## src/rtl/alu_mc.sv

```systemverilog
`default_nettype none
// ============================================================================
// Module      : alu_mc
// Description : Multi-cycle ALU with valid/ready handshakes on request and
//               result. Opcodes 0..13 and 15 finish in one cycle. Opcode 14 is
//               an unsigned multiply built from iterative shift-add, taking BW
//               cycles regardless of operand values.
// Ports       : clk, rst (async, active-high)
//               in_valid/in_ready, in_a, in_b, opcode     - request side
//               out_valid/out_ready, out, flags           - result side
//               flags = {overflow, negative, zero}, registered with out
// Revision    : 1.0 - initial release
// ============================================================================
module alu_mc #(
  parameter int BW = 16
) (
  input  logic          clk,
  input  logic          rst,
  input  logic          in_valid,
  output logic          in_ready,
  input  logic [BW-1:0] in_a,
  input  logic [BW-1:0] in_b,
  input  logic [3:0]    opcode,
  output logic          out_valid,
  input  logic          out_ready,
  output logic [BW-1:0] out,
  output logic [2:0]    flags
);

  localparam logic [1:0] c_IDLE = 2'd0;
  localparam logic [1:0] c_BUSY = 2'd1;
  localparam logic [1:0] c_DONE = 2'd2;

  localparam int c_SW = $clog2(BW);   // shift-amount width
  localparam int c_CW = $clog2(BW);   // iteration counter width
  localparam logic [c_CW-1:0] c_CNT_LAST = c_CW'(BW - 1);
  localparam logic [c_CW-1:0] c_CNT_ONE  = c_CW'(1);
  localparam logic [BW-1:0]   c_INC_OVF  = {1'b0, {(BW-1){1'b1}}};

  logic [1:0]      r_state;
  logic [2*BW-1:0] r_acc;      // running product
  logic [2*BW-1:0] r_mcand;    // multiplicand, shifted left each iteration
  logic [BW-1:0]   r_mplier;   // multiplier, shifted right each iteration
  logic [c_CW-1:0] r_cnt;

  logic [BW-1:0]        w_res;
  logic                 w_ovf;
  logic                 w_logic;
  logic [c_SW-1:0]      w_shamt;
  logic signed [BW-1:0] w_sra;
  logic [2*BW-1:0]      w_acc_next;

  assign in_ready  = (r_state == c_IDLE);
  assign out_valid = (r_state == c_DONE);

  assign w_shamt = in_b[c_SW-1:0];
  assign w_sra   = $signed(in_a) >>> w_shamt;

  // Single-cycle datapath, evaluated directly on the request inputs so the
  // result can be loaded on the accepting edge.
  always_comb begin
    w_res   = '0;
    w_ovf   = 1'b0;
    w_logic = 1'b0;
    case (opcode)
      4'd0: begin
        w_res = in_a + in_b;
        w_ovf = (in_a[BW-1] == in_b[BW-1]) && (w_res[BW-1] != in_a[BW-1]);
      end
      4'd1: begin
        w_res = in_a - in_b;
        w_ovf = (in_a[BW-1] != in_b[BW-1]) && (w_res[BW-1] != in_a[BW-1]);
      end
      4'd2: begin
        w_logic = (in_a != '0) && (in_b != '0);
        w_res   = {{(BW-1){1'b0}}, w_logic};
      end
      4'd3: begin
        w_logic = (in_a != '0) || (in_b != '0);
        w_res   = {{(BW-1){1'b0}}, w_logic};
      end
      4'd4: begin
        w_logic = (in_a != '0) ^ (in_b != '0);
        w_res   = {{(BW-1){1'b0}}, w_logic};
      end
      4'd5: begin
        w_res = in_a + {{(BW-1){1'b0}}, 1'b1};
        w_ovf = (in_a == c_INC_OVF);
      end
      4'd6:    w_res = in_a;
      4'd7:    w_res = in_b;
      4'd8:    w_res = in_a & in_b;
      4'd9:    w_res = in_a | in_b;
      4'd10:   w_res = in_a ^ in_b;
      4'd11:   w_res = ~in_a;
      4'd12:   w_res = in_a << w_shamt;
      4'd13:   w_res = w_sra;
      default: w_res = '0;   // 14 handled by the multiplier, 15 reserved
    endcase
  end

  assign w_acc_next = r_mplier[0] ? (r_acc + r_mcand) : r_acc;

  always_ff @(posedge clk or posedge rst) begin
    if (rst) begin
      r_state  <= c_IDLE;
      out      <= '0;
      flags    <= 3'b000;
      r_acc    <= '0;
      r_mcand  <= '0;
      r_mplier <= '0;
      r_cnt    <= '0;
    end else begin
      case (r_state)
        c_IDLE: begin
          if (in_valid) begin
            if (opcode == 4'd14) begin
              r_acc    <= '0;
              r_mcand  <= {{BW{1'b0}}, in_a};
              r_mplier <= in_b;
              r_cnt    <= '0;
              r_state  <= c_BUSY;
            end else begin
              out     <= w_res;
              flags   <= {w_ovf, w_res[BW-1], (w_res == '0)};
              r_state <= c_DONE;
            end
          end
        end
        c_BUSY: begin
          // One partial product per cycle; no early exit so latency is fixed.
          r_acc    <= w_acc_next;
          r_mcand  <= r_mcand << 1;
          r_mplier <= r_mplier >> 1;
          r_cnt    <= r_cnt + c_CNT_ONE;
          if (r_cnt == c_CNT_LAST) begin
            out     <= w_acc_next[BW-1:0];
            flags   <= {(|w_acc_next[2*BW-1:BW]), w_acc_next[BW-1],
                        (w_acc_next[BW-1:0] == '0)};
            r_state <= c_DONE;
          end
        end
        c_DONE: begin
          if (out_ready) begin
            r_state <= c_IDLE;
          end
        end
        default: r_state <= c_IDLE;
      endcase
    end
  end

endmodule
`default_nettype wire
```

## config.mk

```make
export PLATFORM = ihp-sg13g2
export DESIGN_NAME = alu_mc
export DESIGN_NICKNAME = d
export VERILOG_FILES = /design/src/rtl/alu_mc.sv
export SDC_FILE = /design/constraint.sdc
export NUM_CORES = 1
export LEC_CHECK = 0
export ABC_AREA = 1
export BUFFER_PORTS_ARGS = -buffer_cell sg13g2_buf_2
export CORE_ASPECT_RATIO = 1.1
export CORE_MARGIN = 25
export CORE_UTILIZATION = 35
export CTS_CLUSTER_SIZE = 6
export DETAILED_ROUTE_END_ITERATION = 7
export SYNTH_ARGS = -nofsm -noshare
export SYNTH_HDL_FRONTEND = slang
export SYNTH_SLANG_ARGS = --single-unit
export TNS_END_PERCENT = 50
```

## constraint.sdc

```tcl
create_clock -name clk -period 3.6 [get_ports clk]
set_clock_uncertainty 0.1 [all_clocks]
set_input_delay 0.36 -clock clk [delete_from_list [all_inputs] [get_ports clk]]
set_output_delay 0.36 -clock clk [all_outputs]
set_load 0.01 [all_outputs]
```

==> metrics.txt, run 1 <==
outcome=complete, but fails checks; failing checks=max-fanout violations; CP Class=register to register; largest family of logic cells by synthesized area=simple AND/OR/NAND/NOR gates; Syn Area/Cell=11.06 sq um; CP max FO=3; TritonCTS clock tree=done; design area=between 15000 and 20000 sq um; final total power=a little over 6 mW; fin cells=between 1500 and 2000; post-synthesis cell count=approximately 1600; first-pass iteration count of the detailed router=5; Max H-tree Level=4; first-pass GRT wire length=67.09 mm; Placed Cells incl. Taps=about 1700; Crit Reg-Reg Startpoint=r_acc[0]; Worst Tran Pin Value=0.5753 ns; vias=10830; number of I/O port buffers=60; Pleak=1939 nW; synth warn=1; routed wl Metal3=between 15 and 20 mm; clock root buffer=buf_8; DRT iter0 DRCs=760; WP data required=3.68 ns; Well Taps=0; Tightest Hold Check Type=input port to register; WL/cell=around 26 microns; max_slew headroom=between 70% and 80%; dpl cell area=18100 sq um; final wirelength=roughly 44 mm; vias per cell=6.353; Cells on Worst Hold Path=4; clk sink count=104; final setup vio count=0; Peak Freq=between 300 and 400 MHz; die span in x=roughly 260 microns; I/O pin total=between 60 and 70; share of cells above drive strength 1=a little under 9%; critical path's slowest cell=dfrbpq_1; reg2reg path depth=34; Setup crit start kind=register; PD cells=roughly 320 nW/um^2; total grt overflow=0; nature of the critical path endpoint=register; fin crit period=~3.3 ns; Yosys reg bits=about 100; sequential cell area=between 5000 and 6000 sq um; CTS max path bufs=2; synthesized-area fraction occupied by and/or/nand/nor cells=a little over a third; area grow syn2layout=7.979%; filler cell count=3323; Place WS=~0.3 ns; Post-DRT Antenna Nets=0; die area=about 75000 sq um; CTS Buf Count=17; sequential element share of the synthesized area=approximately 29%; hold endpoint=r_state[1]; MaxCap Viol Count=0; Clock Latency Late Sink=0.30 ns; Total GRT Usage=7.565%; Yosys cell types=35; HPWL after DPL=between 30 and 40 mm; Routed Metal4 length=roughly 2.3 mm; final setup margin=around 0.30 ns; setup slack, reg-to-reg=0.30 ns; reg2reg end=flags[2]; syn_nets=approximately 1600; Die Y=around 290 microns; synthesized area=roughly 18000 sq um; # nets final=approximately 1700; CORE AREA=between 40000 and 50000 sq um; compound-gate portion of the synthesized area=21.54%; DRT Metal2 WL=22.67 mm; initial antenna violation count=0; RePlAce Congestion=roughly 0.54; largest net degree at the start of global routing=17; Multi-input gate area=roughly 11000 sq um; multiplexer area fraction after synthesis=less than 1%; Slew Limit Fails=0; Rows=~60; n_diodes=0; VDD IR max=approximately 8.2 mV; vias in the first global route=between 10000 and 15000; Worst Hold Launch=out_ready; Tcrit/Tclk final=91.54%; Critical Path AT=around 3.4 ns; hold buffer count at cts=0; max-fanout violation count=1; XOR/XNOR Fraction of Synth Area=about 2.0%; delay of the slowest critical-path stage=around 0.21 ns; detailed-route DRC error count=0; Final Hold Violating Endpoints=0; Worst-path clk slew=0.03 ns; Starting Density=roughly 36%
-- worst max path at each step --
stage / start / endpoint
after detailed placement: r_mcand[0] / flags[2]
after floorplan: in_a[1] / flags[0]
after CTS: r_mcand[0] / flags[2]
after global placement: r_mcand[0] / flags[2]
after global routing: r_mcand[0] / flags[2]
final: r_acc[0] / flags[2]
-- cells in the final DEF (no fill, tap or decap), types with 7 or more instances in the layout --
cell type | netlist | layout
nor2_1 | 173 | 173
xnor2_1 | 14 | 14
xor2_1 | 10 | 10
nand4_1 | 18 | 18
buf_16 | 0 | 16
mux2_1 | 7 | 7
nand2b_1 | 50 | 50
nand2_1 | 338 | 332
o21ai_1 | 190 | 190
nor4_1 | 24 | 24
inv_1 | 192 | 200
nand3_1 | 78 | 78
buf_2 | 14 | 61
nor2b_1 | 16 | 16
dfrbpq_1 | 104 | 102
nand2_2 | 32 | 38
a21o_1 | 23 | 23
a21oi_2 | 11 | 11
buf_1 | 64 | 119
nor3_1 | 24 | 24
a22oi_1 | 25 | 25
a21oi_1 | 138 | 138
-- per-layer routing --
layer	track usage (%)	vias to the layer above	part of all wire [%]
Metal5	0	-	0
Metal4	0.1379	0	5.3
Metal3	11.61	380	43
Metal2	19.31	4970	52
Metal1	-	5482	-
-- what timing repair did --
action                                  CTS  global route
setup buffers                             0             8
endpoints found under the hold margin     0             0
resized for setup                         0             8
endpoints found under the setup margin    0             2
-- critical path, delay by kind of cell, from the launching register on --
kind	cells	cell delay, ns
compound gates	2	0.24
xor+xnor	1	0.11
simple gates	31	2.53
flops	1	0.21
-- flip-flops by register name (all words and copies together), names as in the netlist --
name	flops
flags	3
out	15
r_acc	32
r_cnt	4
r_mcand	32
r_mplier	16
r_state	2
-- final cells by class --
class / instances / area share (%)
clock buffer: 17 / 3.948
clock inverter: 8 / 0.2294
inverter: 198 / 5.755
multi-input combinational: 1198 / 55.74
sequential: 104 / 26.86
timing repair buffer: 180 / 7.466
-- logic make-up after synthesis --
kind of cell / after synthesis
AOI/OAI and AO/OA: 393
xor gates and xnor gates: 24
and+or+nand+nor: 774
DFF: 104
muxes: 7
buffers and inverters: 287
-- per-stage QoR --
stage               utilization (%)  TNS (ns)  hold WS, ns
finish                        38.62         0       0.1784
global route                  38.62  -0.02487       0.1768
CTS                           38.45         0       0.1599
detailed placement            36.84         0       0.1814
global placement              36.84         0       0.1769
floorplan                         -         0       0.1653
-- Yosys cell counts, drive strengths merged --
cell,instances,area [sq um]
mux2,7,127.0
or2,1,10.89
nand2,370,2801
inv,198,1092
buf,89,832.8
a221oi,6,87.09
xor2,10,145.2
xnor2,14,203.2
a21o,23,292.1
nand3b,2,25.40
nor2b,17,157.9
nor3,25,234.1
o21ai,190,1724
dfrbpq,104,5095
and3,1,12.70
nand2b,56,540.7
a21oi,149,1412
nor4,24,261.3
and2,4,38.10
nand4,18,196.0
nand3,78,707.6
nor2,178,1310
a22oi,25,271.2
-- report_power, final --
| part | internal [mW] | switching, mW |
|---|---|---|
| clock network | 0.672 | 0.351 |
| logic | 0.916 | 1.65 |
| registers | 2.31 | 0.239 |
No activity file was read; power rests on OpenSTA's default activity.
==> inputs of run 2 (changes only) <==
--- a/config.mk
+++ b/config.mk
@@ -8,10 +8,11 @@
 export ABC_AREA = 1
 export BUFFER_PORTS_ARGS = -buffer_cell sg13g2_buf_2
 export CORE_ASPECT_RATIO = 1.1
-export CORE_MARGIN = 25
+export CORE_MARGIN = 20
 export CORE_UTILIZATION = 35
 export CTS_CLUSTER_SIZE = 6
 export DETAILED_ROUTE_END_ITERATION = 7
+export PLACE_DENSITY_LB_ADDON = 0.08
 export SYNTH_ARGS = -nofsm -noshare
 export SYNTH_HDL_FRONTEND = slang
 export SYNTH_SLANG_ARGS = --single-unit
==> run 2 against run 1 <==
Net effect:
- the flow still finishes with violations (max-fanout violations)
- clock power hardly changed
- sequential power about the same
- via count fell by 1.4%
- sequential cell count unchanged
- first-iteration DRC count down 7.1%
- hold slack improved by 0.0060 ns
- critical path type unchanged
==> metrics.txt, run 2 (same netlist as run 1, synthesis figures left out) <==
first-pass iteration count of the detailed router=5 (unchanged); TritonCTS clock tree=done (unchanged); PD cells=323.7 nW/um^2 (was 323.3 nW/um^2); DRT Metal2 WL=24.72 mm (was 22.67 mm); vias in the first global route=10270 (was 10370); CTS Buf Count=17 (unchanged); Worst Hold Launch=r_mplier[13] (was out_ready); dpl cell area=18150 sq um (was 18100 sq um); Cells on Worst Hold Path=2 (was 4); Setup crit start kind=register (unchanged); Total GRT Usage=8.726% (was 7.565%); die span in x=253.7 microns (was 263.7 microns); Tcrit/Tclk final=90.68% (was 91.54%); clock root buffer=buf_8 (unchanged); outcome=complete, but fails checks (unchanged); Worst Tran Pin Value=0.6685 ns (was 0.5753 ns); n_diodes=0 (unchanged); area grow syn2layout=7.752% (was 7.979%); Worst-path clk slew=0.03 ns (about the same); nature of the critical path endpoint=register (unchanged); total grt overflow=0 (unchanged); number of I/O port buffers=60 (unchanged); WP data required=3.69 ns (was 3.68 ns); highest routed layer=Metal5 (was Metal4); Die Y=275.0 microns (was 285.0 microns); VDD IR max=11.25 mV (was 8.209 mV); postcts setup bufs=0 (unchanged); top flop regs=r_acc x32, r_mcand x32, r_mplier x16 (unchanged); post-cts resize count=0 (unchanged); first-pass GRT wire length=70.54 mm (was 67.09 mm); Max H-tree Level=4 (unchanged); CP delay by family, top=simple AND/OR/NAND/NOR gates (unchanged); Starting Density=35.77% (unchanged); CTS max path bufs=2 (unchanged); hold endpoint=r_mplier[13] (was r_state[1]); MaxCap Viol Count=0 (unchanged); largest net degree at the start of global routing=17 (unchanged); CP Class=register to register (unchanged); initial antenna violation count=0 (unchanged); routed wl Metal3=19.51 mm (was 18.64 mm); CORE AREA=49140 sq um (unchanged); final setup vio count=0 (unchanged); failing checks=max-fanout violations (unchanged); Crit path depth=34 (unchanged); critical path's slowest cell=dfrbpq_1 (unchanged); delay of the slowest critical-path stage=0.22 ns (was 0.21 ns); I/O pin total=61 (unchanged); # nets final=1737 (was 1739); Crit Reg-Reg Startpoint=r_mcand[0] (was r_acc[0]); CP max FO=4 (was 3); die area=69770 sq um (was 75160 sq um); Worst path most repeated cell=nand3_1; vias=10680 (was 10830); Well Taps=0 (unchanged); share of cells above drive strength 1=8.338% (was 8.798%); reg2reg path depth=34 (unchanged); Rows=61 (unchanged); vias per cell=6.272 (was 6.353); DRT iter0 DRCs=706 (was 760); reg2reg end=flags[2] (unchanged); max-fanout violation count=1 (unchanged); Tightest Hold Check Type=register to register (was input port to register); clk sink count=104 (unchanged); hold buffer count at cts=0 (unchanged); Pleak=1941 nW (was 1939 nW); Routed Metal4 length=2.240 mm (was 2.316 mm); commonest non-fill, non-tap cell in the layout=nand2_1 (unchanged); setup TNS=0 ns (unchanged); design area=18940 sq um (was 18980 sq um); Critical Path AT=3.36 ns (was 3.38 ns); Peak Freq=306.3 MHz (was 303.5 MHz); Clock Latency Late Sink=0.32 ns (was 0.30 ns); Critical path buffers and inverters=0 (unchanged); WL/cell=27.30 microns (was 25.59 microns); HPWL after DPL=39.00 mm (was 36.63 mm); fin crit period=3.265 ns (was 3.295 ns); final wirelength=46.49 mm (was 43.62 mm); commonest cells after routing, fill and taps aside=nand2_1, inv_1, o21ai_1 (unchanged); Post-DRT Antenna Nets=0 (unchanged); Slew Limit Fails=0 (unchanged); setup slack, reg-to-reg=0.34 ns (was 0.30 ns); RePlAce Congestion=0.4997 (was 0.5366); max_slew headroom=73.34% (was 77.06%); Final Hold Violating Endpoints=0 (unchanged); unrepaired setup endpoints after global routing=no; detailed-route DRC error count=0 (unchanged)
==> run 2: metrics by stage <==
step           setup WS [ns]  hold WS [ns]  power (mW)  util [%]  instances
3_5_place_dp          0.1113        0.1820       5.131     36.93       1678
4_1_cts               0.2934        0.1595       6.185     38.54       1703
2_1_floorplan         0.7556        0.1653       4.404         -       1589
3_3_place_gp          0.1205        0.1772       5.130     36.93       1678
6_report              0.3354        0.1843       6.131     38.54       1703
5_1_grt            0.0002398        0.1398       6.630     38.54       1703
==> run 2: layout make-up <==
| cell class | instances | area, sq um |
|---|---|---|
| clock inverter | 8 | 43.55 |
| multi-input combinational | 1198 | 10560 |
| fill | 3320 | 30200 |
| sequential | 104 | 5095 |
| inverter | 198 | 1092 |
| clock buffer | 17 | 749.3 |
| timing repair buffer | 178 | 1403 |
==> run 2: where the power goes <==
group / switching (mW) / internal [mW]
clock network: 0.355 / 0.673
logic: 1.64 / 0.905
registers: 0.247 / 2.31
total: 2.24 / 3.89
==> run 2: worst max-delay path by stage <==
stage | from | end
after global routing | r_mcand[0] | flags[2]
after detailed placement | in_b[6] | flags[0]
final | r_mcand[0] | flags[2]
after CTS | r_mcand[0] | flags[2]
after floorplan | in_a[1] | flags[0]
after global placement | in_b[6] | flags[0]
==> run 2: metal layers <==
metal   track usage [%]  up-vias
Metal1                -     5469
Metal2            22.83     4907
Metal3            13.11      302
Metal4         0.006175        4
Metal5                0        -
==> run 2: worst reg2reg max path: cells and delay by family (launching register included) <==
kind,cells,stage delay (ns)
and+or+nand+nor,31,2.50
xor gates and xnor gates,1,0.11
AOI/OAI and AO/OA,2,0.25
DFF,1,0.22
